[config.mk]
export PLATFORM = asap7
export DESIGN_NAME = snn_l1_engine_flat
export DESIGN_NICKNAME = d
export VERILOG_FILES = /design/src/rtl/snn_l1_engine_if.sv /design/src/rtl/snn_l1_engine.sv /design/src/flat_wrapper.sv
export SDC_FILE = /design/constraint.sdc
export NUM_CORES = 1
export LEC_CHECK = 0
export ABC_AREA = 1
export BUFFER_PORTS_ARGS = -buffer_cell BUFx3_ASAP7_75t_R
export CAP_MARGIN = 25
export CORE_ASPECT_RATIO = 0.5
export CORE_UTILIZATION = 42
export CORNER = BC
export DETAILED_ROUTE_END_ITERATION = 8
export GPL_ROUTABILITY_DRIVEN = 0
export PLACE_DENSITY_LB_ADDON = 0.05
export SYNTH_ARGS = -nofsm -noshare
export SYNTH_HDL_FRONTEND = slang
export SYNTH_SLANG_ARGS = --single-unit
[constraint.sdc]
# times in ps, capacitances in fF
create_clock -name clk -period 205 [get_ports clk]
set_input_delay 61.5 -clock clk [delete_from_list [all_inputs] [get_ports clk]]
set_output_delay 61.5 -clock clk [all_outputs]
set_load 1 [all_outputs]
[src/rtl/snn_l1_engine_if.sv]
// Pattern-input / result bus of the spiking-feature distance engine.
//   in_valid, img, ker, weight, mode : frame stream from the pattern source
//   busy, out_valid, out_data        : engine status and distance result
// master = stream source / result sink, slave = engine.
interface snn_l1_engine_if #(
  parameter int unsigned DATA_W = 8,
  parameter int unsigned OUT_W  = 10
) ();
  logic              in_valid;
  logic [DATA_W-1:0] img;
  logic [DATA_W-1:0] ker;
  logic [DATA_W-1:0] weight;
  logic              mode;
  logic              busy;
  logic              out_valid;
  logic [OUT_W-1:0]  out_data;

  modport master (
    output in_valid, img, ker, weight, mode,
    input  busy, out_valid, out_data
  );

  modport slave (
    input  in_valid, img, ker, weight, mode,
    output busy, out_valid, out_data
  );
endinterface

[src/rtl/snn_l1_engine.sv]
// Two-image spiking-feature comparator: per image 3x3 convolution, quantisation,
// 2x2 max-pool, PxP fully-connected stage and second quantisation; reports the
// thresholded L1 (mode 0) or L-infinity (mode 1) distance of the feature vectors.
// Ports:
//   clk, rst_n : clock, asynchronous active-low reset
//   bus        : snn_l1_engine_if.slave (in_valid/img/ker/weight/mode in,
//                busy/out_valid/out_data out)
module snn_l1_engine #(
  parameter int unsigned IMG_W    = 6,
  parameter int unsigned DATA_W   = 8,
  parameter int unsigned CONV_DIV = 2295,
  parameter int unsigned FC_DIV   = 510,
  parameter int unsigned THRESH   = 16
) (
  input  logic           clk,
  input  logic           rst_n,
  snn_l1_engine_if.slave bus
);

  localparam int unsigned FM     = IMG_W - 2;
  localparam int unsigned P      = FM / 2;
  localparam int unsigned PP     = P * P;
  localparam int unsigned NPIX   = IMG_W * IMG_W;
  localparam int unsigned OUT_W  = DATA_W + $clog2(PP);
  localparam int unsigned CNT_W  = $clog2(2 * NPIX);
  localparam int unsigned FMI_W  = $clog2(FM * FM);
  localparam int unsigned WI_W   = $clog2(PP);
  localparam int unsigned FQI_W  = $clog2(2 * PP);
  localparam int unsigned RC_W   = $clog2(FM);
  localparam int unsigned PI_W   = $clog2(P);
  localparam int unsigned CSUM_W = 2 * DATA_W + 4;
  localparam int unsigned FSUM_W = 2 * DATA_W + $clog2(P) + 1;
  localparam logic [DATA_W-1:0] QMAX = '1;

  typedef enum logic [2:0] {
    S_IDLE,
    S_LOAD,
    S_CONV,
    S_POOL_FC,
    S_DIST,
    S_OUT
  } state_t;

  state_t state_q, state_nx;

  // frame storage
  logic [DATA_W-1:0] img_mem [2*NPIX];
  logic [DATA_W-1:0] ker_mem [9];
  logic [DATA_W-1:0] w_mem   [PP];
  logic [DATA_W-1:0] fmap    [FM*FM];
  logic [DATA_W-1:0] fq_mem  [2*PP];
  logic              mode_q;

  // load / compute bookkeeping
  logic [CNT_W-1:0] ld_cnt_q;
  logic             loading_q;
  logic             ld_done_q;
  logic [RC_W-1:0]  conv_r_q, conv_c_q;
  logic [PI_W-1:0]  fc_i_q, fc_j_q;
  logic             img_sel_q;

  logic              busy_q;
  logic              out_valid_q;
  logic [OUT_W-1:0]  out_data_q;

  logic              cap_c;
  logic              img1_ready_c;
  logic              conv_last_c, fc_last_c;
  logic              conv_step_c, fc_step_c;

  logic [CSUM_W-1:0] conv_sum, conv_quot;
  logic [DATA_W-1:0] conv_q_c;
  int                img_base;

  logic [FSUM_W-1:0] fc_sum, fc_quot;
  logic [DATA_W-1:0] pool_m, pix;
  logic [DATA_W-1:0] fc_q_c;

  logic [DATA_W-1:0] fq_a, fq_b, dn, dist_max;
  logic [OUT_W-1:0]  dist_sum, dist_r, dist_res_c;

  // Data is accepted on the first in_valid seen in IDLE and then only while the
  // frame is still streaming; stray in_valid at any other time is dropped.
  assign cap_c        = bus.in_valid && ((state_q == S_IDLE) || loading_q);
  assign img1_ready_c = ld_done_q || (ld_cnt_q >= CNT_W'(NPIX));
  assign conv_last_c  = (conv_r_q == RC_W'(FM - 1)) && (conv_c_q == RC_W'(FM - 1));
  assign fc_last_c    = (fc_i_q == PI_W'(P - 1)) && (fc_j_q == PI_W'(P - 1));

  // State register
  always_ff @(posedge clk or negedge rst_n) begin
    if (!rst_n) state_q <= S_IDLE;
    else        state_q <= state_nx;
  end

  // Next state and per-cycle compute strobes; image 2 convolution waits for the
  // last pixel of image 2, image 1 work overlaps the image 2 stream.
  always_comb begin
    state_nx    = state_q;
    conv_step_c = 1'b0;
    fc_step_c   = 1'b0;
    case (state_q)
      S_IDLE:    if (bus.in_valid) state_nx = S_LOAD;
      S_LOAD:    if (img1_ready_c) state_nx = S_CONV;
      S_CONV: begin
        if (!img_sel_q || ld_done_q) begin
          conv_step_c = 1'b1;
          if (conv_last_c) state_nx = S_POOL_FC;
        end
      end
      S_POOL_FC: begin
        fc_step_c = 1'b1;
        if (fc_last_c) state_nx = img_sel_q ? S_DIST : S_CONV;
      end
      S_DIST:    state_nx = S_OUT;
      S_OUT:     state_nx = S_IDLE;
      default:   state_nx = S_IDLE;
    endcase
  end

  // Frame capture: pixels of both images, kernel, weights and mode
  always_ff @(posedge clk or negedge rst_n) begin
    if (!rst_n) begin
      ld_cnt_q  <= '0;
      loading_q <= 1'b0;
      ld_done_q <= 1'b0;
      mode_q    <= 1'b0;
      for (int i = 0; i < int'(2 * NPIX); i++) img_mem[CNT_W'(i)] <= '0;
      for (int i = 0; i < 9; i++)              ker_mem[4'(i)]     <= '0;
      for (int i = 0; i < int'(PP); i++)       w_mem[WI_W'(i)]    <= '0;
    end else begin
      if (cap_c) begin
        img_mem[ld_cnt_q] <= bus.img;
        if (ld_cnt_q < CNT_W'(9))  ker_mem[4'(ld_cnt_q)]  <= bus.ker;
        if (ld_cnt_q < CNT_W'(PP)) w_mem[WI_W'(ld_cnt_q)] <= bus.weight;
        if (ld_cnt_q == '0)        mode_q                 <= bus.mode;
        if (ld_cnt_q == CNT_W'(2 * NPIX - 1)) begin
          ld_cnt_q  <= '0;
          loading_q <= 1'b0;
          ld_done_q <= 1'b1;
        end else begin
          ld_cnt_q  <= ld_cnt_q + 1'b1;
          loading_q <= 1'b1;
        end
      end else if (state_q == S_OUT) begin
        ld_done_q <= 1'b0;
      end
    end
  end

  // One convolution output per cycle, quantised with exact floor division
  always_comb begin
    conv_sum = '0;
    img_base = img_sel_q ? int'(NPIX) : 0;
    for (int a = 0; a < 3; a++) begin
      for (int b = 0; b < 3; b++) begin
        conv_sum = conv_sum
                 + CSUM_W'(img_mem[CNT_W'(img_base + (int'(conv_r_q) + a) * int'(IMG_W)
                                          + int'(conv_c_q) + b)])
                 * CSUM_W'(ker_mem[4'(a * 3 + b)]);
      end
    end
    conv_quot = conv_sum / CSUM_W'(CONV_DIV);
    conv_q_c  = (conv_quot > CSUM_W'(QMAX)) ? QMAX : DATA_W'(conv_quot);
  end

  // One FC output F[i][j] per cycle; the pooled row M[i][*] is formed on the fly
  always_comb begin
    fc_sum = '0;
    pool_m = '0;
    pix    = '0;
    for (int k = 0; k < int'(P); k++) begin
      pool_m = '0;
      for (int dr = 0; dr < 2; dr++) begin
        for (int dc = 0; dc < 2; dc++) begin
          pix = fmap[FMI_W'((2 * int'(fc_i_q) + dr) * int'(FM) + 2 * k + dc)];
          if (pix > pool_m) pool_m = pix;
        end
      end
      fc_sum = fc_sum + FSUM_W'(pool_m)
                      * FSUM_W'(w_mem[WI_W'(k * int'(P) + int'(fc_j_q))]);
    end
    fc_quot = fc_sum / FSUM_W'(FC_DIV);
    fc_q_c  = (fc_quot > FSUM_W'(QMAX)) ? QMAX : DATA_W'(fc_quot);
  end

  // Convolution / FC sequencing and result storage
  always_ff @(posedge clk or negedge rst_n) begin
    if (!rst_n) begin
      conv_r_q  <= '0;
      conv_c_q  <= '0;
      fc_i_q    <= '0;
      fc_j_q    <= '0;
      img_sel_q <= 1'b0;
      for (int i = 0; i < int'(FM * FM); i++) fmap[FMI_W'(i)]   <= '0;
      for (int i = 0; i < int'(2 * PP); i++)  fq_mem[FQI_W'(i)] <= '0;
    end else begin
      if (conv_step_c) begin
        fmap[FMI_W'(int'(conv_r_q) * int'(FM) + int'(conv_c_q))] <= conv_q_c;
        if (conv_c_q == RC_W'(FM - 1)) begin
          conv_c_q <= '0;
          conv_r_q <= (conv_r_q == RC_W'(FM - 1)) ? '0 : conv_r_q + 1'b1;
        end else begin
          conv_c_q <= conv_c_q + 1'b1;
        end
      end
      if (fc_step_c) begin
        fq_mem[FQI_W'(int'(img_sel_q) * int'(PP) + int'(fc_i_q) * int'(P) + int'(fc_j_q))] <= fc_q_c;
        if (fc_j_q == PI_W'(P - 1)) begin
          fc_j_q <= '0;
          fc_i_q <= (fc_i_q == PI_W'(P - 1)) ? '0 : fc_i_q + 1'b1;
        end else begin
          fc_j_q <= fc_j_q + 1'b1;
        end
        if (fc_last_c) img_sel_q <= ~img_sel_q;
      end
    end
  end

  // Distance between the two quantised feature vectors, then thresholding
  always_comb begin
    dist_sum = '0;
    dist_max = '0;
    fq_a     = '0;
    fq_b     = '0;
    dn       = '0;
    for (int n = 0; n < int'(PP); n++) begin
      fq_a     = fq_mem[FQI_W'(n)];
      fq_b     = fq_mem[FQI_W'(int'(PP) + n)];
      dn       = (fq_a >= fq_b) ? (fq_a - fq_b) : (fq_b - fq_a);
      dist_sum = dist_sum + OUT_W'(dn);
      if (dn > dist_max) dist_max = dn;
    end
    dist_r     = mode_q ? OUT_W'(dist_max) : dist_sum;
    dist_res_c = (dist_r < OUT_W'(THRESH)) ? '0 : dist_r;
  end

  // Registered outputs: result strobe during OUT, busy from frame start to OUT
  always_ff @(posedge clk or negedge rst_n) begin
    if (!rst_n) begin
      out_valid_q <= 1'b0;
      out_data_q  <= '0;
      busy_q      <= 1'b0;
    end else begin
      out_valid_q <= (state_q == S_DIST);
      out_data_q  <= (state_q == S_DIST) ? dist_res_c : '0;
      if ((state_q == S_IDLE) && bus.in_valid) busy_q <= 1'b1;
      else if (state_q == S_OUT)                busy_q <= 1'b0;
    end
  end

  assign bus.busy      = busy_q;
  assign bus.out_valid = out_valid_q;
  assign bus.out_data  = out_data_q;

endmodule

[src/flat_wrapper.sv]
// flat-port wrapper written by rule: the top's interface ports become plain ports
module snn_l1_engine_flat 
#(
  parameter int unsigned IMG_W    = 6,
  parameter int unsigned DATA_W   = 8,
  parameter int unsigned CONV_DIV = 2295,
  parameter int unsigned FC_DIV   = 510,
  parameter int unsigned THRESH   = 16
)
  (clk, rst_n, bus_in_valid, bus_img, bus_ker, bus_weight, bus_mode, bus_busy, bus_out_valid, bus_out_data);
  snn_l1_engine_if #(.DATA_W(DATA_W), .OUT_W(((8) + $clog2(((6 - 2) / 2) * ((6 - 2) / 2))))) bus_i ();
  input  logic clk;
  input  logic rst_n;
  input wire logic [$bits(bus_i.in_valid)-1:0] bus_in_valid;
  input wire logic [$bits(bus_i.img)-1:0] bus_img;
  input wire logic [$bits(bus_i.ker)-1:0] bus_ker;
  input wire logic [$bits(bus_i.weight)-1:0] bus_weight;
  input wire logic [$bits(bus_i.mode)-1:0] bus_mode;
  output wire logic [$bits(bus_i.busy)-1:0] bus_busy;
  output wire logic [$bits(bus_i.out_valid)-1:0] bus_out_valid;
  output wire logic [$bits(bus_i.out_data)-1:0] bus_out_data;
  assign bus_i.in_valid = bus_in_valid;
  assign bus_i.img = bus_img;
  assign bus_i.ker = bus_ker;
  assign bus_i.weight = bus_weight;
  assign bus_i.mode = bus_mode;
  assign bus_busy = bus_i.busy;
  assign bus_out_valid = bus_i.out_valid;
  assign bus_out_data = bus_i.out_data;
  snn_l1_engine #(.IMG_W(IMG_W), .DATA_W(DATA_W), .CONV_DIV(CONV_DIV), .FC_DIV(FC_DIV), .THRESH(THRESH)) u_core (.clk(clk), .rst_n(rst_n), .bus(bus_i));
endmodule
Word level (Yosys, flattened, before mapping)
Cells that the tools add are included.
{ "op_classes": {"n_addsub": 5, "order_cmp": 2, "eq_ne": 14, "mux": 23, "bitwise_logic": 1, "n_reduce_logical": 18} }
{ "ops": {"columns": ["operator", "n"], "rows": [
  ["$mux 10", 3],
  ["$mux 3", 6],
  ["$pmux 3 s5", 1],
  ["$lt 10x5->1 const B", 1],
  ["$mux 1", 10],
  ["$reduce_and 2->1", 5],
  ["$ne 2x1->1 const B", 4],
  ["$add 7x1->7 const B", 1],
  ["$eq 7x7->1 const B", 1],
  ["$ge 7x6->1 const B", 1],
  ["$logic_not 7->1", 1],
  ["$mux 7", 1],
  ["$eq 3x2->1 const B", 2],
  ["$eq 3x3->1 const B", 2],
  ["$reduce_and 5->1", 1],
  ["$add 2x1->2 const B", 2],
  ["$eq 2x2->1 const B", 2],
  ["$logic_and 1x1->1", 4],
  ["$mux 2", 2],
  ["$ne 2x2->1 const B", 2],
  ["$reduce_bool 2->1", 2],
  ["$eq 3x1->1 const B", 1],
  ["$logic_not 3->1", 1],
  ["$logic_or 1x1->1", 3],
  ["other kinds (3)", 4]
]} }
{ "word_totals": {"reg_bits": 32, "in_bits": 28, "output_inout_bits": 12, "wordCells": 76} }

Longest topological paths before layout
Gate-level depths: netlist of run 1.
{ "depth": {"word_depth": 5, "depth_mapped": 7, "depth_no_buf": 7} }

Least setup slack after synthesis of run 1
Ideal clock, no wire load.
{ "synth_timing": {"path_kind": "input port to flip-flop", "start": "input port bus_in_valid", "end": "register u_core.ld_cnt_q[6]", "setup_time_ps": 14.9, "t_arrival_ps": 152.0, "t_required_ps": 190.1, "path_slack_ps": 38.1, "cell_stages": 7, "path_cell_list": "INVx1 > NOR2x1 > AO21x1 > BUFx6f > NAND3x1 > OAI21x1 > NOR2x2"} }
{ "synth_between": {"elab_chain_len": 1} }
{ "synth_lines": {"columns": ["item", "line", "source"], "rows": [
  ["from (decl)", "flat_wrapper.sv:14", "input wire logic [$bits(bus_i.in_valid)-1:0] bus_in_valid;"],
  ["$logic_and 1x1->1", "snn_l1_engine.sv:84", "assign cap_c = bus.in_valid && ((state_q == S_IDLE) || loading_q);"],
  ["to (signal assigned)", "snn_l1_engine.sv:141", "ld_cnt_q <= ld_cnt_q + 1'b1;"],
  ["to (decl)", "snn_l1_engine.sv:55", "logic [CNT_W-1:0] ld_cnt_q;"]
]} }
Every way passes these cells.
A chain may end at the register's enable or synchronous reset.

Worst setup path in the final report of run 1
{ "layout_timing": {"start": "register u_core.state_q[0]", "end": "register u_core.ld_cnt_q[3]"} }
{ "layout_between": {"elab_chain_len": 3} }
{ "layout_lines": {"columns": ["item", "line", "source"], "rows": [
  ["from (decl)", "snn_l1_engine.sv:44", "state_t state_q, state_nx;"],
  ["from (signal assigned)", "snn_l1_engine.sv:92", "else state_q <= state_nx;"],
  ["$logic_not 3->1", "snn_l1_engine.sv:84", null],
  ["$logic_or 1x1->1", "snn_l1_engine.sv:84", null],
  ["$logic_and 1x1->1", "snn_l1_engine.sv:84", null]
]} }
Every way passes these cells.

==> metrics, run 1 <==
outcome finished, final reports clean; IO Port Bufs 4; Max clock buf depth 2; hold_ws ~27 ps; switch share 0.393; die width around 11 µm; Worst setup EP type flop; fmax 5.49 GHz; Setup Buffers After CTS 0; Final Hold Fails 0; Unique masters post-synth 26; clk sink count 21; Power Density 40,100 mW/mm²; post-place setup slack between 10 and 15 ps; Clock power frac 0.089; sequential share of power 0.397; root buffer cell BUFx2; GRT Util Overall 0.0463; Worst path max stage delay 59 ps; first-pass iteration count of the detailed router 2; Final ANT Viol Nets 0; crit path kind flop to flop; initial drt markers 18; Die ar. between 70 and 80 µm²; Data arrival, critical path between 200 and 250 ps; row cnt 16; CP required 227 ps; Slew @ Worst Pin between 40 and 50 ps; adder-cell share of the synthesized area 0; maxcap violations 0; Synth area leaders DFFASRHQNx1 44%, XOR2x2 7.9%, NOR2x1 5.3%, NAND2x1 4.8%, INVx1 4.3%; combinational cell fraction of total power 0.513; Worst Reg-to-Reg Cells 6; fillcell total about 250; Post-Route Setup TNS 0 ps; Synth Instances approximately 130; relative slew slack 0.849; post-synthesis xor/xnor area fraction 0.0886; drt drc 0; first-pass GRT wire length about 440 µm; crit path max-delay cell type DFFASRHQNx1; Vias between 900 and 1,000; Placeable Area about 40 µm²; Seq/Total Area, Yosys 0.436; simple-gate share of the synthesized area 0.252; final worst slack 23.0 ps; final WL approximately 240 µm; Cell Area, Synth roughly 18 µm²; H-tree levels 1; Mapped Avg Cell Area 0.145 µm²; R2R Setup Slk around 23 ps; Critical Path Fanout Max 6; IO Pins 40; Synth area leader DFFASRHQNx1; global route overflow 0; vias in the first global route about 1,000; Clock Skew 2.60 ps; CP Cell Sequence AND2x4 -> AO21x1 -> BUFx6f -> NAND2x2 -> NOR2x2 -> NOR3x1; die height 6.66 µm; CTS Hold Bufs 0; # setup viols final 0; CTS Buf Count 3; synth warn 6; Critical Path Start Type flop; CTS tree done; via/cell ratio around 5.2; worst hold path class input pin to asynchronous set/reset pin; post-layout min period approximately 180 ps; ANT cells 0; largest net degree at the start of global routing 22; P_sw approximately 0.32 mW; Resize count post-CTS 0; Initial Util 0.455; Peak supply drop 8.21 mV; max-slew violation count 0; Final Cycle Share 0.888; Layout Utilization 0.505; drt wl/cell about 1.3 µm; Yosys top cell area share 0.436; RSZ-0062 raised after global routing false; P_int between 0.4 and 0.5 mW; Power, Total between 0.8 and 0.9 mW; largest family of logic cells by synthesized area simple AND/OR/NAND/NOR gates; ratio of cells with drive above 1 in the final layout 0.229; area growth from synthesis to layout 10.9%; Lkg Pwr 10.0 nW; compound-gate portion of the synthesized area 0.112; fin nets 182; Worst-path clk slew ~26 ps; flops & latches, synth 21; Skew-Pair Late Insertion Delay approximately 34 ps; DPL Wire Length 189 µm
[Yosys cell counts (all sizes together)]
cell type and n:
DFFASRHQN 21, INV 18, BUF 13, NOR2 13
NAND2 12, XOR2 10, AND3 8, AND2 6
OAI21 6, AOI21 4, AO21 3, NAND3 2
NOR3 2, OA21 2, AO32 1, AOI211 1
OA211 1, OR2 1, TIEHI 1, TIELO 1
[worst paths after layout]
kind / start / to
max in group asynchronous: rst_n / u_core.conv_c_q[0]
min in group clk: bus_in_valid / u_core.bus.busy
hold reg to reg: u_core.ld_done_q / u_core.ld_done_q
hold / removal: rst_n / u_core.ld_cnt_q[4]
setup reg to reg: u_core.state_q[0] / u_core.ld_cnt_q[3]
setup / recovery: u_core.state_q[0] / u_core.ld_cnt_q[3]
[registers in the layout (all words and copies together) (netlist names)]
name	flops
u_core.bus.busy	1
u_core.state_q	3
u_core.fc_j_q	1
u_core.ld_done_q	1
u_core.fc_i_q	1
u_core.loading_q	1
u_core.img_sel_q	1
u_core.bus.out_valid	1
u_core.ld_cnt_q	7
u_core.conv_c_q	2
u_core.conv_r_q	2
[layer usage]
metal / wire [µm] / track usage / part of all wire
M7: 0 / 0 / 0
M6: 0 / 0 / 0
M5: 5 / 0.0107 / 0.021
M4: 24 / 0.0276 / 0.10
M3: 104 / 0.0842 / 0.43
M2: 107 / 0.105 / 0.44
[placed cells by master, fill, tap and decap left out]
master / n
NAND2x1: 10
OR2x2: 1
NOR2x2: 2
BUFx3: 6
NOR3x1: 2
AO32x1: 1
TIEHIx1: 21
TIELOx1: 10
AO21x1: 3
AND2x2: 4
OA211x2: 1
AND2x4: 2
INVx1: 18
DFFASRHQNx1: 21
AOI211x1: 1
BUFx2: 4
AND3x1: 7
XOR2x1: 1
OA21x2: 2
NAND3x1: 2
AOI21x1: 4
BUFx6f: 1
OAI21x1: 6
NOR2x1: 11
AND3x4: 1
NAND2x2: 2
XOR2x2: 9
[power groups by stage]
stage               Clock (mW)  Sequential [mW]  Combinational, mW
floorplan                    0            0.320              0.398
CTS                     0.0760            0.324              0.421
global route            0.0814            0.330              0.438
global placement             0            0.329              0.417
detailed placement           0            0.330              0.419
finish                  0.0725            0.323              0.418
[kinds of logic after synthesis]
logic type | after synthesis
AOI/OAI and AO/OA | 18
other | 2
buffers and inverters | 31
xor gates and xnor gates | 10
and+or+nand+nor | 44
DFF | 21
[metrics by stage]
stage,cell area [µm²],instances
floorplan,19.5,155
finish,20.3,185
detailed placement,20.0,181
CTS,20.3,185
global route,20.3,185
global placement,20.0,181
[cell type report]
class	instances	area [µm²]	area share
tap	32	0.933	0.0460
sequential	21	7.96	0.393
inverter	18	0.787	0.0388
tie	31	1.36	0.0669
timing repair buffer	7	0.671	0.0331
clock buffer	4	0.292	0.0144
multi-input combinational	72	8.27	0.408
[critical path, delay by kind of cell, from the launching register on]
family | cells | cell delay [ps]
flops | 1 | 59
buf+inv | 1 | 22
compound gates | 1 | 26
simple gates | 4 | 59
(Power assumes the default switching activity.)
==> inputs of run 2 (changes only) <==
==> constraint.sdc (replaced) <==
# times in ps, capacitances in fF
create_clock -name clk -period 170 [get_ports clk]
set_input_delay 51 -clock clk [delete_from_list [all_inputs] [get_ports clk]]
set_output_delay 51 -clock clk [all_outputs]
set_load 1 [all_outputs]
==> metrics, run 2 (synthesized netlist as in run 1, its figures left out) <==
outcome finished, final reports clean (unchanged); GRT Util Overall 0.0478 (was 0.0463); DPL Wire Length 191 µm (was 189 µm); Lkg Pwr 10.9 nW (was 10.0 nW); first-pass iteration count of the detailed router 2 (unchanged); Slew @ Worst Pin 49.5 ps (was 48.4 ps); relative slew slack 0.845 (was 0.849); Power Density 48,800 mW/mm² (was 40,100 mW/mm²); M4 Use GR 0.0298 (was 0.0276); ANT cells 0 (unchanged); Skew-Pair Late Insertion Delay 35 ps (was 34 ps); CTS tree done (unchanged); Multi-input gate area 8.28 µm² (was 8.27 µm²); ratio of cells with drive above 1 in the final layout 0.288 (was 0.229); Max clock buf depth 2 (unchanged); Top Usage Layer GRT M2 (unchanged); max-slew violation count 0 (unchanged); RSZ-0062 raised after global routing true (was false); dpl cells 190 (was 181); crit path kind flop to flop (unchanged); Clock power frac 0.087 (was 0.089); largest net degree at the start of global routing 22 (unchanged); fin nets 192 (was 182); commonest cells after routing, fill and taps aside 21 x DFFASRHQNx1, 21 x TIEHIx1, 17 x INVx1 (was 21 x DFFASRHQNx1, 21 x TIEHIx1, 18 x INVx1); H-tree levels 1 (unchanged); area growth from synthesis to layout 15.9% (was 10.9%); R2R Setup Slk 1 ps (was 23 ps); maxcap violations 0 (unchanged); Clock Skew 3.10 ps (was 2.60 ps); # setup viols final 0 (unchanged); fillcell total 226 (was 247); global-route M2 utilization 0.106 (was 0.105); via/cell ratio 5.16 (was 5.24); Initial Util 0.455 (unchanged); CTS Buf Count 3 (unchanged); CP required 193 ps (was 227 ps); Seq. cell area 7.96 µm² (unchanged); Critical Path Start Type flop (unchanged); Critical Path Fanout Max 6 (unchanged); sequential share of power 0.368 (was 0.397); Placeable Area 40.1 µm² (unchanged); fmax 5.92 GHz (was 5.49 GHz); Regs by FF count u_core.ld_cnt_q: 7 flops, u_core.state_q: 3 flops (unchanged); Final ANT Viol Nets 0 (unchanged); row cnt 16 (unchanged); switch share 0.386 (was 0.393); Worst setup EP type flop (unchanged); IO Port Bufs 4 (unchanged); Data arrival, critical path 191 ps (was 204 ps); Top reg by flops u_core.ld_cnt_q (unchanged); Worst-path clk slew 27 ps (was 26 ps); Peak supply drop 12.0 mV (was 8.21 mV); Vias 1,006 (was 970); drt wl/cell 1.27 µm (was 1.30 µm); Die ar. 75.5 µm² (unchanged); Post-Route Setup TNS 0 ps (unchanged); drt drc 0 (unchanged); die height 6.66 µm (unchanged); vias in the first global route 1,044 (was 1,000); P_sw 0.398 mW (was 0.320 mW); IO Pins 40 (unchanged); launch point of the critical path u_core.state_q[1] (was u_core.state_q[0]); root buffer cell BUFx2 (unchanged); CTS Hold Bufs 0 (unchanged); number of flip-flops in the largest register 7 (unchanged); R2R Path Start u_core.state_q[1] (was u_core.state_q[0]); M3 Use GR 0.0899 (was 0.0842); P_int 0.635 mW (was 0.493 mW); clk sink count 21 (unchanged); combinational cell fraction of total power 0.545 (was 0.513); final WL 248 µm (was 241 µm); post-place setup slack -4.09 ps (was 13.8 ps); post-layout min period 169 ps (was 182 ps); Final Hold Fails 0 (unchanged); final worst slack 1.22 ps (was 23.0 ps); worst hold path class input pin to asynchronous set/reset pin (unchanged); die width 11.3 µm (unchanged); Power, Total 1.03 mW (was 0.813 mW); initial drt markers 21 (was 18); Final Non-Filler Cells 195 (was 185); Final Cycle Share 0.993 (was 0.888); global route overflow 0 (unchanged); first-pass GRT wire length 448 µm (was 437 µm); hold_ws 15.5 ps (was 26.6 ps)
run 2: changes by cell type in the layout (fill, tap and decap cells not counted), sizes merged:
cell,before,now
BUF,11,21
run 2: worst paths after layout:
check                           cells after the start                  to
worst max-delay path                                6  u_core.ld_cnt_q[3]
min in group clk                                    2     u_core.bus.busy
worst min-delay path                                1  u_core.ld_cnt_q[4]
worst max register to register                      6  u_core.ld_cnt_q[3]
max in group asynchronous                           1       u_core.fc_i_q
worst min register to register                      2     u_core.bus.busy
run 2: layout make-up:
class,instances,area share
inverters,18,0.0379
multi-input cells,72,0.391
flip-flops and latches,21,0.376
tie cells,31,0.0640
repair buffers,17,0.0730
well taps,32,0.0441
clock buffers,4,0.0138
run 2: stage by stage:
step,instance area [µm²],utilization
global placement,20.8,0.517
CTS,21.1,0.525
finish,21.2,0.528
detailed placement,20.8,0.517
floorplan,19.5,-
global route,21.2,0.528
run 2: timing repair:
action                     4_1_cts  5_1_grt
pin swaps                        1        0
setup endpoints to repair        4        6
resized for setup                1        1
setup buffers                    0        1
run 2: routing by layer:
metal / up-vias / routed length [µm]
M1: 419 / -
M2: 557 / 108
M3: 25 / 113
M4: 5 / 22
M5: 0 / 3
M6: 0 / 0
M7: - / 0
run 2: power by group through the flow:
stage	combinational, mW	clock, mW	sequential, mW
floorplan	0.479	0	0.386
global placement	0.558	0	0.386
detailed placement	0.561	0	0.387
CTS	0.563	0.0932	0.381
global route	0.593	0.0978	0.386
finish	0.564	0.0899	0.380
run 2: worst max-delay path, cell delays in order (launching register included):
cell and delay, ps:
DFFASRHQNx1 60, AND2x4 21, AO21x2 20, BUFx6f 17, NAND2x2 12, NOR2x2 12
NOR3x1 10
==> inputs of run 3 (changes only) <==
--- a/config.mk
+++ b/config.mk
@@ -5,7 +5,7 @@
 export SDC_FILE = /design/constraint.sdc
 export NUM_CORES = 1
 export LEC_CHECK = 0
-export ABC_AREA = 1
+export ABC_AREA = 0
 export BUFFER_PORTS_ARGS = -buffer_cell BUFx3_ASAP7_75t_R
 export CAP_MARGIN = 25
 export CORE_ASPECT_RATIO = 0.5
==> metrics, run 3 <==
Synth Flop Type DFFASRHQNx1 (unchanged); Worst setup EP type flop (unchanged); ANT cells 0 (unchanged); relative slew slack 0.851 (was 0.845); P_int 0.622 mW (was 0.635 mW); Vias 1,020 (was 1,006); Async SR Flop Fraction 1.00 (unchanged); Top reg by flops u_core.ld_cnt_q (unchanged); Skew-Pair Late Insertion Delay 35 ps (about the same); Synth Instances 109 (was 126); post-layout min period 175 ps (was 169 ps); fin nets 182 (was 192); fmax 5.70 GHz (was 5.92 GHz); Power Density 46,100 mW/mm² (was 48,800 mW/mm²); largest net degree at the start of global routing 22 (unchanged); drt wl/cell 1.35 µm (was 1.27 µm); CTS tree done (unchanged); Clock Skew 2.67 ps (was 3.10 ps); IO Pins 40 (unchanged); drt drc 0 (unchanged); Critical Path Fanout Max 3 (was 6); final WL 250 µm (was 248 µm); worst hold path class input pin to asynchronous set/reset pin (unchanged); final worst slack -5.31 ps (was 1.22 ps); commonest cells after routing, fill and taps aside 23 x BUFx3, 21 x DFFASRHQNx1, 21 x TIEHIx1 (was 21 x DFFASRHQNx1, 21 x TIEHIx1, 17 x INVx1); outcome complete, but fails checks (was finished, final reports clean); crit path kind flop to flop (unchanged); Regs by FF count u_core.ld_cnt_q: 7 flops, u_core.state_q: 3 flops (unchanged); area growth from synthesis to layout 21.2% (was 15.9%); M2 wire length 107 µm (was 108 µm); CP required 195 ps (was 193 ps); die width 10.9 µm (was 11.3 µm); # setup viols final 3 (was 0); Lkg Pwr 10.7 nW (was 10.9 nW); fillcell total 210 (was 226); Resize count post-CTS 0 (was 1); GRT Util Overall 0.0494 (was 0.0478); Synth area leaders DFFASRHQNx1 47%, XOR2x2 7.6%, BUFx2 4.8%, NOR2x1 4.7%, OR3x1 4.2% (was DFFASRHQNx1 44%, XOR2x2 7.9%, NOR2x1 5.3%, NAND2x1 4.8%, INVx1 4.3%); max-slew violation count 0 (unchanged); CTS Hold Bufs 0 (unchanged); failing checks negative setup slack; Unique masters post-synth 30 (was 26); sequential share of power 0.392 (was 0.368); Peak supply drop 9.34 mV (was 12.0 mV); first-pass iteration count of the detailed router 2 (unchanged); switch share 0.338 (was 0.386); Seq/Total Area, Yosys 0.474 (was 0.436); Final ANT Viol Nets 0 (unchanged); Power, Total 0.939 mW (was 1.03 mW); row cnt 16 (unchanged); ratio of cells with drive above 1 in the final layout 0.346 (was 0.288); H-tree levels 1 (unchanged); Worst-path clk slew 26 ps (was 27 ps); Initial Util 0.436 (was 0.455); most common library cells after synthesis 21 x DFFASRHQNx1, 11 x BUFx2, 9 x NOR2x1 (was 21 x DFFASRHQNx1, 18 x INVx1, 11 x NOR2x1); DPL Wire Length 196 µm (was 191 µm); commonest non-fill, non-tap cell in the layout BUFx3; Synth area leader DFFASRHQNx1 (unchanged); Critical Path Start Type flop (unchanged); maxcap violations 0 (unchanged); clk sink count 21 (unchanged); IO Port Bufs 4 (unchanged); R2R Path Start u_core.state_q[0] (was u_core.state_q[1]); Slew @ Worst Pin 47.7 ps (was 49.5 ps); flops & latches, synth 21 (unchanged); Cell Area, Synth 16.8 µm² (was 18.3 µm²); Layout Utilization 0.529 (was 0.528); Final Hold Fails 0 (unchanged); via/cell ratio 5.51 (was 5.16); root buffer cell BUFx2 (unchanged); Yosys top cell area share 0.474 (was 0.436); Placeable Area 38.5 µm² (was 40.1 µm²); synth warn 6 (unchanged); routed wl M4 20 µm (was 22 µm); CTS Buf Count 3 (unchanged); number of flip-flops in the largest register 7 (unchanged); Die ar. 70.8 µm² (was 75.5 µm²); Mapped Avg Cell Area 0.154 µm² (was 0.145 µm²); Data arrival, critical path 200 ps (was 191 ps); global route overflow 0 (unchanged); launch point of the critical path u_core.state_q[0] (was u_core.state_q[1]); R2R Setup Slk -5 ps (was 1 ps); RSZ-0062 raised after global routing true (unchanged); combinational cell fraction of total power 0.514 (was 0.545); Final Cycle Share 1.03 (was 0.993); first-pass GRT wire length 446 µm (was 448 µm); vias in the first global route 1,030 (was 1,044); M3 WL 117 µm (was 113 µm); die height 6.47 µm (was 6.66 µm); Max clock buf depth 2 (unchanged); P_sw 0.317 mW (was 0.398 mW); Clock power frac 0.094 (was 0.087); initial drt markers 23 (was 21); cell with the most instances after synthesis DFFASRHQNx1 (unchanged)
==> run 3: cell count changes after synthesis, moves of 3 or more <==
cell / delta
INVx1: -11
NAND2x1: -8
OR3x1: +8
AOI21x1: -4
AND3x1: -3
AO21x1: +3
XNOR2x2: +3
==> run 3: cell families (layout without fill, tap and decap cells) <==
group                  after synthesis  after routing  synth area share
AO/OA/AOI/OAI                       19             19             0.138
XOR/XNOR                            11             11             0.105
buffers and inverters               22             37            0.0929
flip-flops                          21             21             0.474
other                                2             31           0.00521
AND/OR/NAND/NOR                     34             34             0.185
==> run 3: cell type report <==
cell class	count	area, µm²	area share
Sequential cell	21	7.96	0.391
Multi-Input combinational cell	64	7.19	0.353
Timing Repair Buffer	24	2.16	0.106
Tie cell	31	1.36	0.0666
Tap cell	32	0.933	0.0458
Inverter	9	0.467	0.0229
Clock buffer	4	0.292	0.0143
==> run 3: power by group through the flow <==
stage	registers [mW]	logic, mW	clock network, mW
2_1_floorplan	0.378	0.375	0
3_3_place_gp	0.376	0.477	0
3_5_place_dp	0.376	0.480	0
4_1_cts	0.370	0.485	0.0909
5_1_grt	0.375	0.505	0.0961
6_report	0.368	0.483	0.0884
==> run 3: worst paths after layout <==
kind,end,cells past startpoint
max in group asynchronous,u_core.bus.busy,1
worst max-delay path,u_core.conv_r_q[1],5
worst max register to register,u_core.conv_r_q[1],5
worst min-delay path,u_core.ld_cnt_q[4],1
min in group clk,u_core.loading_q,1
worst min register to register,u_core.loading_q,1
==> run 3: repair_timing <==
action                                  in CTS  in global routing
pin swaps                                    7                  1
endpoints found under the setup margin       2                  5
setup buffers                                1                  0
==> run 3: per-layer routing <==
layer	up-vias	global-route usage	part of all wire
M4	3	0.0262	0.080
M7	-	0	0
M3	27	0.0955	0.47
M2	580	0.108	0.43
M6	0	0	0
M1	410	-	-
M5	0	0.0117	0.020
==> run 3: metrics by stage <==
step	instance area, µm²	setup TNS, ps	worst slack (ps)	hold slack, ps	std cells
floorplan	18.1	-12.1	-9.15	34.1	138
global placement	20.0	-4.42	-4.42	41.1	180
global route	20.4	-17.3	-8.74	13.9	185
finish	20.4	-7.09	-5.31	15.9	185
CTS	20.4	-5.55	-5.55	15.7	185
detailed placement	20.0	-3.96	-3.96	40.8	180
==> run 3: critical path, cell delays in order, from the launching register on <==
cell         delay (ps)
DFFASRHQNx1          58
INVx5                 7
AO21x1               20
OR4x2                30
OR3x2                26
XOR2x2               24
